[src/rtl/scan_decoder_pkg.sv]
// Shared types and helpers for scan_decoder: FSM states, mode encodings and
// the polarity-aware one-cold/one-hot decode.
package scan_decoder_pkg;

  typedef enum logic [1:0] {
    IDLE   = 2'd0,
    DIRECT = 2'd1,
    SCAN   = 2'd2
  } state_e;

  localparam logic MODE_DIRECT = 1'b0;
  localparam logic MODE_SCAN   = 1'b1;

  // Widest select the decode helper supports; callers slice the low 2**SEL_W bits.
  localparam int MAX_SEL_W = 8;
  localparam int MAX_OUT_W = 2 ** MAX_SEL_W;

  // One-hot decode of sel, inverted to one-cold when active_low is set.
  function automatic logic [MAX_OUT_W-1:0] decode_onecold(input logic [MAX_SEL_W-1:0] sel,
                                                          input logic                 active_low);
    logic [MAX_OUT_W-1:0] v;
    v      = '0;
    v[sel] = 1'b1;
    return active_low ? ~v : v;
  endfunction

endpackage

[src/rtl/scan_decoder_dwell.sv]
// dwell_timer: free-running 0..DWELL-1 counter with synchronous clear.
// tick_o flags the last cycle of a window; cnt_nxt_o is the count the
// window will hold after the coming edge, so registered consumers can act on it.
module dwell_timer
  import scan_decoder_pkg::*;
#(
  parameter int DWELL = 50000,
  parameter int CW    = (DWELL > 1) ? $clog2(DWELL) : 1
) (
  input  logic          clk,
  input  logic          rst_n,
  input  logic          clr_i,
  output logic          tick_o,
  output logic [CW-1:0] cnt_nxt_o
);

  localparam logic [CW-1:0] TOP = CW'(DWELL - 1);

  logic [CW-1:0] cnt_q, cnt_d;

  // Next count: clear wins, otherwise wrap at TOP or increment.
  always_comb begin
    cnt_d = cnt_q + CW'(1);
    if (clr_i || cnt_q == TOP) cnt_d = '0;
  end

  assign tick_o    = (cnt_q == TOP);
  assign cnt_nxt_o = cnt_d;

  // Count register.
  always_ff @(posedge clk or negedge rst_n) begin
    if (!rst_n) cnt_q <= '0;
    else        cnt_q <= cnt_d;
  end

endmodule

[src/rtl/scan_decoder.sv]
// scan_decoder: registered N-to-2^N select decoder with a built-in channel
// scanner. DIRECT decodes `a` with one cycle of latency; SCAN walks channels
// 0..last, holding each for DWELL cycles and pulsing `wrap` on each return to 0.
// Optional macro SCAN_DECODER_BLANK_EN blanks Y for the first BLANK_CYC cycles
// of every scan window (ghosting dead-time).
module scan_decoder
  import scan_decoder_pkg::*;
#(
  parameter int SEL_W      = 3,
  parameter int DWELL      = 50000,
  parameter int BLANK_CYC  = 2,
  parameter int ACTIVE_LOW = 1
) (
  input  logic                  clk,
  input  logic                  rst_n,
  input  logic                  en,
  input  logic                  mode,
  input  logic [SEL_W-1:0]      a,
  input  logic [SEL_W-1:0]      last,
  output logic [(2**SEL_W)-1:0] Y,
  output logic [SEL_W-1:0]      idx,
  output logic                  wrap
);

  localparam int              OUT_W = 2 ** SEL_W;
  localparam int              CW    = (DWELL > 1) ? $clog2(DWELL) : 1;
  localparam logic [OUT_W-1:0] INACT = (ACTIVE_LOW != 0) ? '1 : '0;

  state_e             state_q, ns;
  logic [SEL_W-1:0]   idx_q, idx_d;
  logic               wrap_q, wrap_d;
  logic [OUT_W-1:0]   y_q, y_d;
  logic               timer_clr, tick;
  logic [CW-1:0]      cnt_nxt;
  logic [MAX_SEL_W-1:0] sel_ext;
  logic [MAX_OUT_W-1:0] dec_full;

  // Mode decode: state follows en/mode every cycle.
  always_comb begin
    ns = IDLE;
    if (en) ns = (mode == MODE_SCAN) ? SCAN : DIRECT;
  end

  // Counter runs only while staying in SCAN; entry (or any other state) clears it,
  // so channel 0 always gets a full window after entering SCAN.
  assign timer_clr = (ns != SCAN) || (state_q != SCAN);

  dwell_timer #(.DWELL(DWELL), .CW(CW)) u_dwell (
    .clk      (clk),
    .rst_n    (rst_n),
    .clr_i    (timer_clr),
    .tick_o   (tick),
    .cnt_nxt_o(cnt_nxt)
  );

  // Next idx/wrap/Y; a mode change overrides a coincident dwell expiry.
  always_comb begin
    idx_d    = '0;
    wrap_d   = 1'b0;
    y_d      = INACT;
    sel_ext  = '0;
    dec_full = '0;
    case (ns)
      DIRECT: idx_d = a;
      SCAN: begin
        if (!timer_clr) begin
          idx_d = idx_q;
          if (tick) begin
            // >= also catches `last` having dropped below the current channel.
            if (idx_q >= last) begin
              idx_d  = '0;
              wrap_d = 1'b1;
            end else begin
              idx_d = idx_q + SEL_W'(1);
            end
          end
        end
      end
      default: ;
    endcase
    sel_ext[SEL_W-1:0] = idx_d;
    dec_full           = decode_onecold(sel_ext, ACTIVE_LOW != 0);
    if (ns != IDLE) y_d = dec_full[OUT_W-1:0];
`ifdef SCAN_DECODER_BLANK_EN
    if (ns == SCAN && cnt_nxt < CW'(BLANK_CYC)) y_d = INACT;
`endif
  end

`ifndef SCAN_DECODER_BLANK_EN
  logic unused_cnt;
  assign unused_cnt = ^cnt_nxt;
`endif

  // FSM state and registered outputs.
  always_ff @(posedge clk or negedge rst_n) begin
    if (!rst_n) begin
      state_q <= IDLE;
      idx_q   <= '0;
      wrap_q  <= 1'b0;
      y_q     <= INACT;
    end else begin
      state_q <= ns;
      idx_q   <= idx_d;
      wrap_q  <= wrap_d;
      y_q     <= y_d;
    end
  end

  assign Y    = y_q;
  assign idx  = idx_q;
  assign wrap = wrap_q;

endmodule

[config.mk]
export PLATFORM = ihp-sg13g2
export DESIGN_NAME = scan_decoder
export DESIGN_NICKNAME = d
export VERILOG_FILES = /design/src/rtl/scan_decoder_pkg.sv /design/src/rtl/scan_decoder_dwell.sv /design/src/rtl/scan_decoder.sv
export SDC_FILE = /design/constraint.sdc
export NUM_CORES = 1
export LEC_CHECK = 0
export BUFFER_PORTS_ARGS = -buffer_cell sg13g2_buf_2
export CORE_MARGIN = 20
export CORE_UTILIZATION = 55
export CTS_BUF_LIST = sg13g2_buf_16
export DETAILED_ROUTE_END_ITERATION = 8
export PLACE_DENSITY = 0.85
export SLEW_MARGIN = 20
export SYNTH_ARGS = -nofsm -noshare
export SYNTH_HDL_FRONTEND = slang
export SYNTH_SLANG_ARGS = --single-unit
[constraint.sdc]
create_clock -name clk -period 1.8 [get_ports clk]
set_input_delay 0.36 -clock clk [delete_from_list [all_inputs] [get_ports clk]]
set_output_delay 0.36 -clock clk [all_outputs]
set_load 0.02 [all_outputs]
==> results of run 1 <==
[logic make-up (layout without fill, tap and decap cells)]
kind of cell | after synthesis | in the layout | synth area share (%)
simple gates | 64 | 64 | 23.4
flops | 30 | 30 | 59.9
xor+xnor | 18 | 18 | 10.7
buf+inv | 16 | 55 | 3.85
compound gates | 4 | 4 | 2.14
[final timing paths]
check / to / from / cells past startpoint
max in group asynchronous: Y[7] / rst_n / 2
min in group asynchronous: Y[5] / rst_n / 1
hold / removal: wrap / state_q[1] / 2
setup / recovery: Y[4] / u_dwell.cnt_q[0] / 7
setup reg to reg: Y[4] / u_dwell.cnt_q[0] / 7
hold reg to reg: wrap / state_q[1] / 2
[synthesized netlist by cell type]
| cell type | count |
|---|---|
| and2_2 | 1 |
| a21oi_2 | 3 |
| dfrbpq_1 | 30 |
| nor2b_1 | 4 |
| nand3_1 | 4 |
| buf_1 | 1 |
| xor2_1 | 7 |
| nor4_1 | 2 |
| nand4_1 | 6 |
| nand3b_1 | 1 |
| nand2b_1 | 4 |
| nor2_1 | 20 |
| inv_2 | 3 |
| nor3_1 | 7 |
| nand2_1 | 7 |
| inv_1 | 12 |
| nor4_2 | 1 |
| xnor2_1 | 11 |
| a21oi_1 | 1 |
| and2_1 | 5 |
| and4_1 | 2 |
[critical path, cell delays in order, from the launching register on]
cell	delay (ps)
dfrbpq_1	230
nand4_1	200
nor4_2	230
nand4_1	200
and2_2	170
a21oi_2	160
inv_2	70
nor3_1	120
[area by class of cell]
cell class,instances,area share [%]
Sequential cell,30,47.2
Multi-Input combinational cell,86,28.6
Clock buffer,9,13.1
Timing Repair Buffer,29,7.98
Inverter,15,2.80
Clock inverter,2,0.350
[flip-flops by register name, indices dropped and copies added (netlist names)]
signal / count
u_dwell.cnt_q: 16
idx: 3
Y: 8
wrap: 1
state_q: 2
[cell usage in the layout, fill, tap and decap left out]
cell      Yosys  routed
a21oi_1       1       1
nand2b_1      4       4
xnor2_1      11      11
inv_2         3       3
and4_1        2       2
a21oi_2       3       3
inv_1        12      14
nor4_1        2       2
nor2_1       20      20
nor2b_1       4       4
nand4_1       6       6
buf_2         0      21
nand3b_1      1       1
xor2_1        7       7
dfrbpq_1     30      30
buf_1         1       8
and2_1        5       5
nand3_1       4       4
nor3_1        7       7
nand2_1       7       7
and2_2        1       1
buf_16        0       9
nor4_2        1       1
[layer usage]
layer   track usage [%]  wire, um
Metal2             17.9      2770
Metal3             7.08      1520
Metal4            0.218       169
Metal5                0         0
[power by group]
| part | internal [mW] | switching, mW | total [mW] |
|---|---|---|---|
| Combinational | 0.0192 | 0.0301 | 0.0494 |
| Sequential | 0.916 | 0.00399 | 0.920 |
| Clock | 0.727 | 0.242 | 0.969 |
==> flow_summary.json, run 1 <==
{
  "cts-resized-gates": 0,
  "hp-class": "reg2reg",
  "period_share_pct": 84.6,
  "grt_pass1_vias": 1043,
  "hold_viol_final": 0,
  "dr.pass1.iters": 4,
  "period_minus_slack_ps": 1520,
  "cts.reportedPaths.clkPinSlew_ps": 20,
  "dpl.hpwl_um": 3210,
  "slew_viol_final": 0,
  "routabilityCongestion": 0.468,
  "netlist_instances": 132,
  "crit_fanout": 6,
  "skew_ps": 5.53,
  "regArea_sq_um": 1470,
  "yosysTopAreaCellShare_pct": 59.9,
  "utilization_pct": 77.7,
  "cts_tree": "built",
  "drive_above_1_share_pct": 22.2,
  "antenna_found_initial": 0,
  "fmax_mhz": 657,
  "fin_area_sq_um": 3110,
  "syn_area_sq_um": 2450,
  "grt_use_total_pct": 5.94,
  "dp.cells": 160,
  "finalPower_mw": 1.94,
  "required_ps": 1820,
  "seq_area_frac_synth_pct": 59.9,
  "crit_arrival_ps": 1540,
  "drt_iter0_markers": 60,
  "p_leak_nw": 82.3,
  "die_w_um": 107,
  "area_delta_synth_final_pct": 26.9,
  "route.vias.total": 1057,
  "clk_latency_ps": 160,
  "max-cap-violations": 0,
  "io_buffer_count": 21,
  "setup_violations": 0,
  "grt_pass1_wl_um": 6720,
  "startpoint_type": "flip-flop",
  "status": "finished clean",
  "worstMarginPinSlew_ps": 225,
  "fillers": 146,
  "holdWs_ps": 322,
  "grt_max_degree": 9,
  "yosysTopAreaCell": "dfrbpq_1",
  "layout_setup_ws_ps": 278,
  "drtAntennaViolNets": 0,
  "hold_buffers": 0,
  "die_h_um": 107,
  "numCtsBuffers": 9,
  "cts_max_path_buffers": 2,
  "grt_overflow": 0,
  "fin_setup_tns_ps": 0,
  "core-area_sq_um": 4010,
  "postCtsSetupBuffers": 0,
  "endpoint_kind": "flip-flop",
  "crit_type": "reg2reg",
  "routed_via_density": 6.18,
  "nWellTaps": 0,
  "synth_area_leaders": "dfrbpq_1 (60%), xnor2_1 (6.5%), nor2_1 (5.9%), xor2_1 (4.1%), inv_1 (2.7%)",
  "rows": 16,
  "synth_seq_cells": 30,
  "io_pins": 22,
  "finalNonFillerCells": 171,
  "placed_cell_area_sq_um": 2690,
  "slew-limit-headroom_pct": 91.0,
  "drcViolationCount": 0,
  "clk_root_buffer_cell": "buf_16",
  "drt-total-wl_um": 4450,
  "wl_per_cell_um": 26.0,
  "start_util_pct": 61.2,
  "multi_input_area_sq_um": 889,
  "fanout_violations": 0,
  "synth_fp_nets": 142,
  "ir_drop_uv": 2250,
  "layout.nets": 181,
  "rsz0062_at_grt": "false",
  "synth_cell_types": 21,
  "synth_area_per_cell_sq_um": 18.6,
  "cts_max_level": 3,
  "post-place-ws_ps": 303,
  "power_density_nw_per_um2": 623,
  "insertedDiodeCount": 0,
  "yosys_warnings": 1,
  "reg2reg_setup_slack_ps": 280,
  "cts.sinks": 30,
  "dieArea_sq_um": 11400
}
Note: power is estimated with default switching activity, not from simulation.
==> inputs of run 2 (changes only) <==
Clock period 1.8 ns to 1.56 ns, I/O delays scaled along.
==> run 2 against run 1 <==
First-iteration DRC count grew to 2.5 times the previous value. Via count is 0.57% higher. Sequential cell count unchanged. Sequential share of layout area is 0.49 points lower. Critical path depth is the same. Critical endpoint is now Y[1].
==> flow_summary.json, run 2 (synthesis results as in run 1) <==
{
  "status": "finished clean",
  "largest_reg_flops": 16,
  "start_util_pct": 61.2,
  "drt_iter0_markers": 150,
  "antenna_found_initial": 0,
  "crit_fanout": 6,
  "power_frac_clock_pct": 49.7,
  "utilization_pct": 78.5,
  "crit_arrival_ps": 1490,
  "fin_setup_tns_ps": 0,
  "ir_drop_uv": 4450,
  "internal-power_mw": 1.92,
  "io_pins": 22,
  "worstMarginPinSlew_ps": 236,
  "cp_top_family": "simple AND/OR/NAND/NOR gates",
  "insertedDiodeCount": 0,
  "clk_root_buffer_cell": "buf_16",
  "routabilityCongestion": 0.469,
  "dieArea_sq_um": 11400,
  "final_common_cell": "dfrbpq_1",
  "cts_max_level": 3,
  "top_register": "u_dwell.cnt_q",
  "p_leak_nw": 82.3,
  "critPathSlowestCell": "and4_1",
  "drcViolationCount": 0,
  "rows": 16,
  "grt_pass1_vias": 1094,
  "sw_frac_of_total_pct": 13.9,
  "fanout_violations": 0,
  "power_density_nw_per_um2": 708,
  "finalPower_mw": 2.23,
  "crit_type": "reg2reg",
  "area_delta_synth_final_pct": 28.3,
  "grt_overflow": 0,
  "routed_via_density": 6.11,
  "period_share_pct": 94.4,
  "grt_use_total_pct": 6.05,
  "io_buffer_count": 21,
  "die_w_um": 107,
  "drtAntennaViolNets": 0,
  "hp-class": "in2reg",
  "fmax_mhz": 679,
  "die_h_um": 107,
  "pwr-share-comb_pct": 2.7,
  "slew-limit-headroom_pct": 90.6,
  "dpl.hpwl_um": 3110,
  "hold_buffers": 0,
  "crit_chain": "nor4_1 -> and4_1 -> nand4_1 -> and2_2 -> a21oi_2 -> inv_2 -> nor3_1",
  "skew_ps": 1.63,
  "max-cap-violations": 0,
  "layout.nets": 184,
  "startpoint_type": "flip-flop",
  "grt_pass1_wl_um": 6980,
  "fin_area_sq_um": 3150,
  "drive_above_1_share_pct": 22.4,
  "route.vias.total": 1063,
  "setup_violations": 0,
  "wl_per_cell_um": 26.6,
  "cts_max_path_buffers": 2,
  "seq_power_share_pct": 47.6,
  "layout_common_cells": "dfrbpq_1 (30), buf_2 (21), nor2_1 (20)",
  "endpoint_kind": "flip-flop",
  "cts.reportedPaths.clkPinSlew_ps": 20,
  "hold_viol_final": 0,
  "cts_tree": "built",
  "cp_slowest_stage_delay_ps": 260,
  "period_minus_slack_ps": 1470,
  "crit_buf_inv": 1,
  "core-area_sq_um": 4010,
  "dr.pass1.iters": 4,
  "drt-total-wl_um": 4630,
  "slew_viol_final": 0,
  "nWellTaps": 0,
  "grt_max_degree": 9,
  "numCtsBuffers": 9,
  "cts.sinks": 30,
  "clk_latency_ps": 160,
  "switching_power_mw": 0.310,
  "required_ps": 1580,
  "placed_cell_area_sq_um": 2700
}
run 2: metal layers:
layer,track usage [%],wire (um),up-vias
Metal2,18.0,2850,489
Metal3,7.18,1490,36
Metal4,0.522,280,0
Metal5,0,0,-
Metal1,-,-,538
run 2: worst paths after layout:
path | from | end | slack, ps | cells after the start
worst min-delay path | mode | state_q[0] | 310 | 2
worst max register to register | u_dwell.cnt_q[12] | Y[1] | 90 | 7
max in group asynchronous | rst_n | u_dwell.cnt_q[13] | 860 | 2
min in group asynchronous | rst_n | Y[6] | 390 | 1
worst max-delay path | u_dwell.cnt_q[12] | Y[1] | 90 | 7
worst min register to register | u_dwell.cnt_q[0] | u_dwell.cnt_q[0] | 320 | 1
run 2: cell type report:
cell class | instances | area [sq um]
Timing Repair Buffer | 32 | 270
Multi-Input combinational cell | 86 | 900
Sequential cell | 30 | 1470
Clock inverter | 2 | 10.9
Clock buffer | 9 | 408
Inverter | 15 | 87.1
Fill cell | 141 | 860
run 2: timing repair:
action	4_1_cts	5_1_grt
endpoints found under the setup margin	0	6
resized for setup	0	1
setup buffers	0	2
run 2: power by group through the flow:
| stage | clock [mW] | combinational, mW | sequential [mW] |
|---|---|---|---|
| 6_report | 1.11 | 0.0597 | 1.06 |
| 5_1_grt | 1.15 | 0.0646 | 1.06 |
| 4_1_cts | 1.12 | 0.0589 | 1.06 |
| 3_5_place_dp | 0 | 0.0570 | 1.07 |
| 3_3_place_gp | 0 | 0.0549 | 1.07 |
| 2_1_floorplan | 0 | 0.0233 | 1.07 |
run 2: worst register-to-register path, delay by kind of cell (launching register included):
kind / cells / stage delay (ps)
AND/OR/NAND/NOR: 5 / 890
AO/OA/AOI/OAI: 1 / 170
flip-flops: 1 / 200
buffers and inverters: 1 / 70
run 2: metrics by stage:
stage	hold WS (ps)	std cells	setup slack, ps
3_3_place_gp	294	161	224
3_5_place_dp	308	161	120
5_1_grt	310	174	-20.7
2_1_floorplan	280	132	194
6_report	313	174	86.9
4_1_cts	300	172	66.0
==> inputs of run 3 (changes only) <==
Settings changed: CORE_UTILIZATION 55 to 56, PLACE_DENSITY 0.85 to 0.86, SYNTH_HIERARCHICAL from default to 1.
==> run 3 against run 2 <==
Core utilization decreased by 1.8 points. Sequential cell count stayed put. Fmax up 0.27%. Die area is 1.9% higher. Via count up 5.6%. Total power about the same. Worst setup slack better by 3.9 ps. First-iteration DRC count is 65% lower. Clock power barely moved. Cell area grew 5.3%. Combinational power shrank 4.2%. Largest power group unchanged. Highest routed layer unchanged.
==> flow_summary.json, run 3 <==
{
  "status": "finished clean",
  "internal-power_mw": 1.92,
  "hp-class": "reg2reg",
  "wl_per_cell_um": 23.1,
  "cts_tree": "built",
  "seq_power_share_pct": 47.6,
  "grt_max_degree": 9,
  "crit_fanout": 4,
  "slew_viol_final": 0,
  "dieArea_sq_um": 11600,
  "fin_setup_tns_ps": 0,
  "utilization_pct": 76.7,
  "seq_area_frac_synth_pct": 57.1,
  "crit_arrival_ps": 1490,
  "power_frac_clock_pct": 49.9,
  "synth_cell_types": 26,
  "nWellTaps": 0,
  "hold_buffers": 0,
  "sw_frac_of_total_pct": 14.0,
  "holdWs_ps": 304,
  "hold_viol_final": 0,
  "yosysTopAreaCell": "dfrbpq_1",
  "reg2reg_setup_slack_ps": 90,
  "top_register": "u_dwell/cnt_q",
  "top_layer": "Metal4",
  "rows": 17,
  "metal2Wirelength_um": 2570,
  "largest_reg_flops": 16,
  "startpoint_type": "flip-flop",
  "drive_above_1_share_pct": 27.2,
  "hp-start": "u_dwell/cnt_q[0]",
  "switching_power_mw": 0.312,
  "die_w_um": 108,
  "worstMarginPinSlew_ps": 233,
  "antenna_found_initial": 0,
  "synth_seq_cells": 30,
  "ir_drop_uv": 4680,
  "insertedDiodeCount": 0,
  "setup_violations": 0,
  "grt_pass1_vias": 1100,
  "drcViolationCount": 0,
  "multi_input_area_sq_um": 982,
  "yosysTopAreaCellShare_pct": 57.1,
  "drtAntennaViolNets": 0,
  "netlist_instances": 142,
  "route.metal3.wl_um": 1760,
  "crit_start": "u_dwell/cnt_q[1]",
  "regArea_sq_um": 1470,
  "layout_common_cells": "dfrbpq_1 (30), buf_2 (22), buf_1 (17)",
  "final_common_cell": "dfrbpq_1",
  "routed_via_density": 5.87,
  "area_delta_synth_final_pct": 28.7,
  "max-cap-violations": 0,
  "wl_metal4_um": 78,
  "routabilityCongestion": 0.512,
  "cts.sinks": 30,
  "start_util_pct": 59.6,
  "synth_common_cells": "dfrbpq_1 (30), inv_1 (14), nor2_1 (13), xnor2_1 (13), nor3_1 (11)",
  "drt-total-wl_um": 4410,
  "drt_iter0_markers": 52,
  "skew_ps": 2.02,
  "pwr-share-comb_pct": 2.6,
  "synth_fp_nets": 152,
  "syn_area_sq_um": 2570,
  "cts.reportedPaths.clkPinSlew_ps": 20,
  "fillers": 159,
  "synth_area_leaders": "dfrbpq_1 (57%), xnor2_1 (7.3%), nor2_2 (4.2%), nor3_1 (3.9%), nor2_1 (3.7%)",
  "period_minus_slack_ps": 1470,
  "yosysMostFrequentCell": "dfrbpq_1",
  "power_density_nw_per_um2": 673,
  "die_h_um": 108,
  "synth_ff_type": "dfrbpq_1",
  "io_buffer_count": 21,
  "slew-limit-headroom_pct": 90.7,
  "fanout_violations": 0,
  "grt_pass1_wl_um": 7070,
  "clk_root_buffer_cell": "buf_16",
  "dr.pass1.iters": 4,
  "layout.nets": 201,
  "core-area_sq_um": 4320,
  "r2r_start": "u_dwell/cnt_q[1]",
  "cts_max_path_buffers": 2,
  "fmax_mhz": 681,
  "dpl.hpwl_um": 3300,
  "numCtsBuffers": 9,
  "clk_latency_ps": 160,
  "route.vias.total": 1122,
  "required_ps": 1580,
  "cts_max_level": 3,
  "yosys_warnings": 4,
  "synth_area_per_cell_sq_um": 18.1,
  "grt_use_total_pct": 5.88,
  "endpoint_kind": "flip-flop",
  "period_share_pct": 94.2,
  "p_leak_nw": 91.4,
  "grt_overflow": 0,
  "crit_type": "reg2reg",
  "io_pins": 22
}
==> run 3: power by group through the flow <==
stage	registers (mW)	logic, mW	clock network [mW]
after floorplan	1.07	0.0232	0
final	1.06	0.0572	1.11
after global routing	1.06	0.0636	1.15
after detailed placement	1.07	0.0561	0
after global placement	1.07	0.0540	0
after CTS	1.06	0.0576	1.12
==> run 3: logic make-up after synthesis <==
family | share of synthesized area [%]
simple gates | 24.1
xor+xnor | 9.58
flops | 57.1
buf+inv | 5.36
compound gates | 3.87
==> run 3: final timing paths <==
check | endpoint | cells after the start
setup / recovery | u_dwell/cnt_q[15] | 10
hold / removal | u_dwell/cnt_q[0] | 1
hold reg to reg | u_dwell/cnt_q[0] | 1
setup reg to reg | u_dwell/cnt_q[15] | 10
max in group asynchronous | u_dwell/cnt_q[3] | 2
min in group asynchronous | Y[6] | 1
==> run 3: final cells by class <==
cell class | count | area share (%)
clock inverter | 2 | 0.329
timing repair buffer | 40 | 10.2
multi-input combinational | 92 | 29.6
clock buffer | 9 | 12.3
inverter | 18 | 3.18
sequential | 30 | 44.4
==> run 3: per-layer routing <==
metal   up-vias  global-route usage [%]
Metal5        -                       0
Metal2      514                    16.6
Metal1      589                       -
Metal3       19                    8.06
Metal4        0                       0
==> run 3: repair_timing <==
| item | 4_1_cts | 5_1_grt |
|---|---|---|
| endpoints found under the hold margin | 0 | 0 |
| pin swaps | 1 | 4 |
| setup buffers | 2 | 7 |
| endpoints found under the setup margin | 5 | 8 |
| resized for setup | 1 | 2 |
| gates cloned | 0 | 0 |
==> run 3: per-stage QoR <==
step,std cells,setup slack [ps],total power [mW],area [sq um]
after floorplan,142,192,1.09,2570
after global placement,171,128,1.12,2810
after detailed placement,171,-38.8,1.12,2810
after CTS,184,19.0,2.24,3240
after global routing,191,-7.52,2.27,3310
final,191,90.9,2.23,3310
==> run 3: critical path, stage by stage (launching register included) <==
cell and delay (ps):
dfrbpq_1 210, nand4_1 150, buf_1 100, buf_1 60
buf_1 60, buf_1 70, buf_1 70, buf_1 90
or4_1 270, or3_1 180, a21oi_1 80
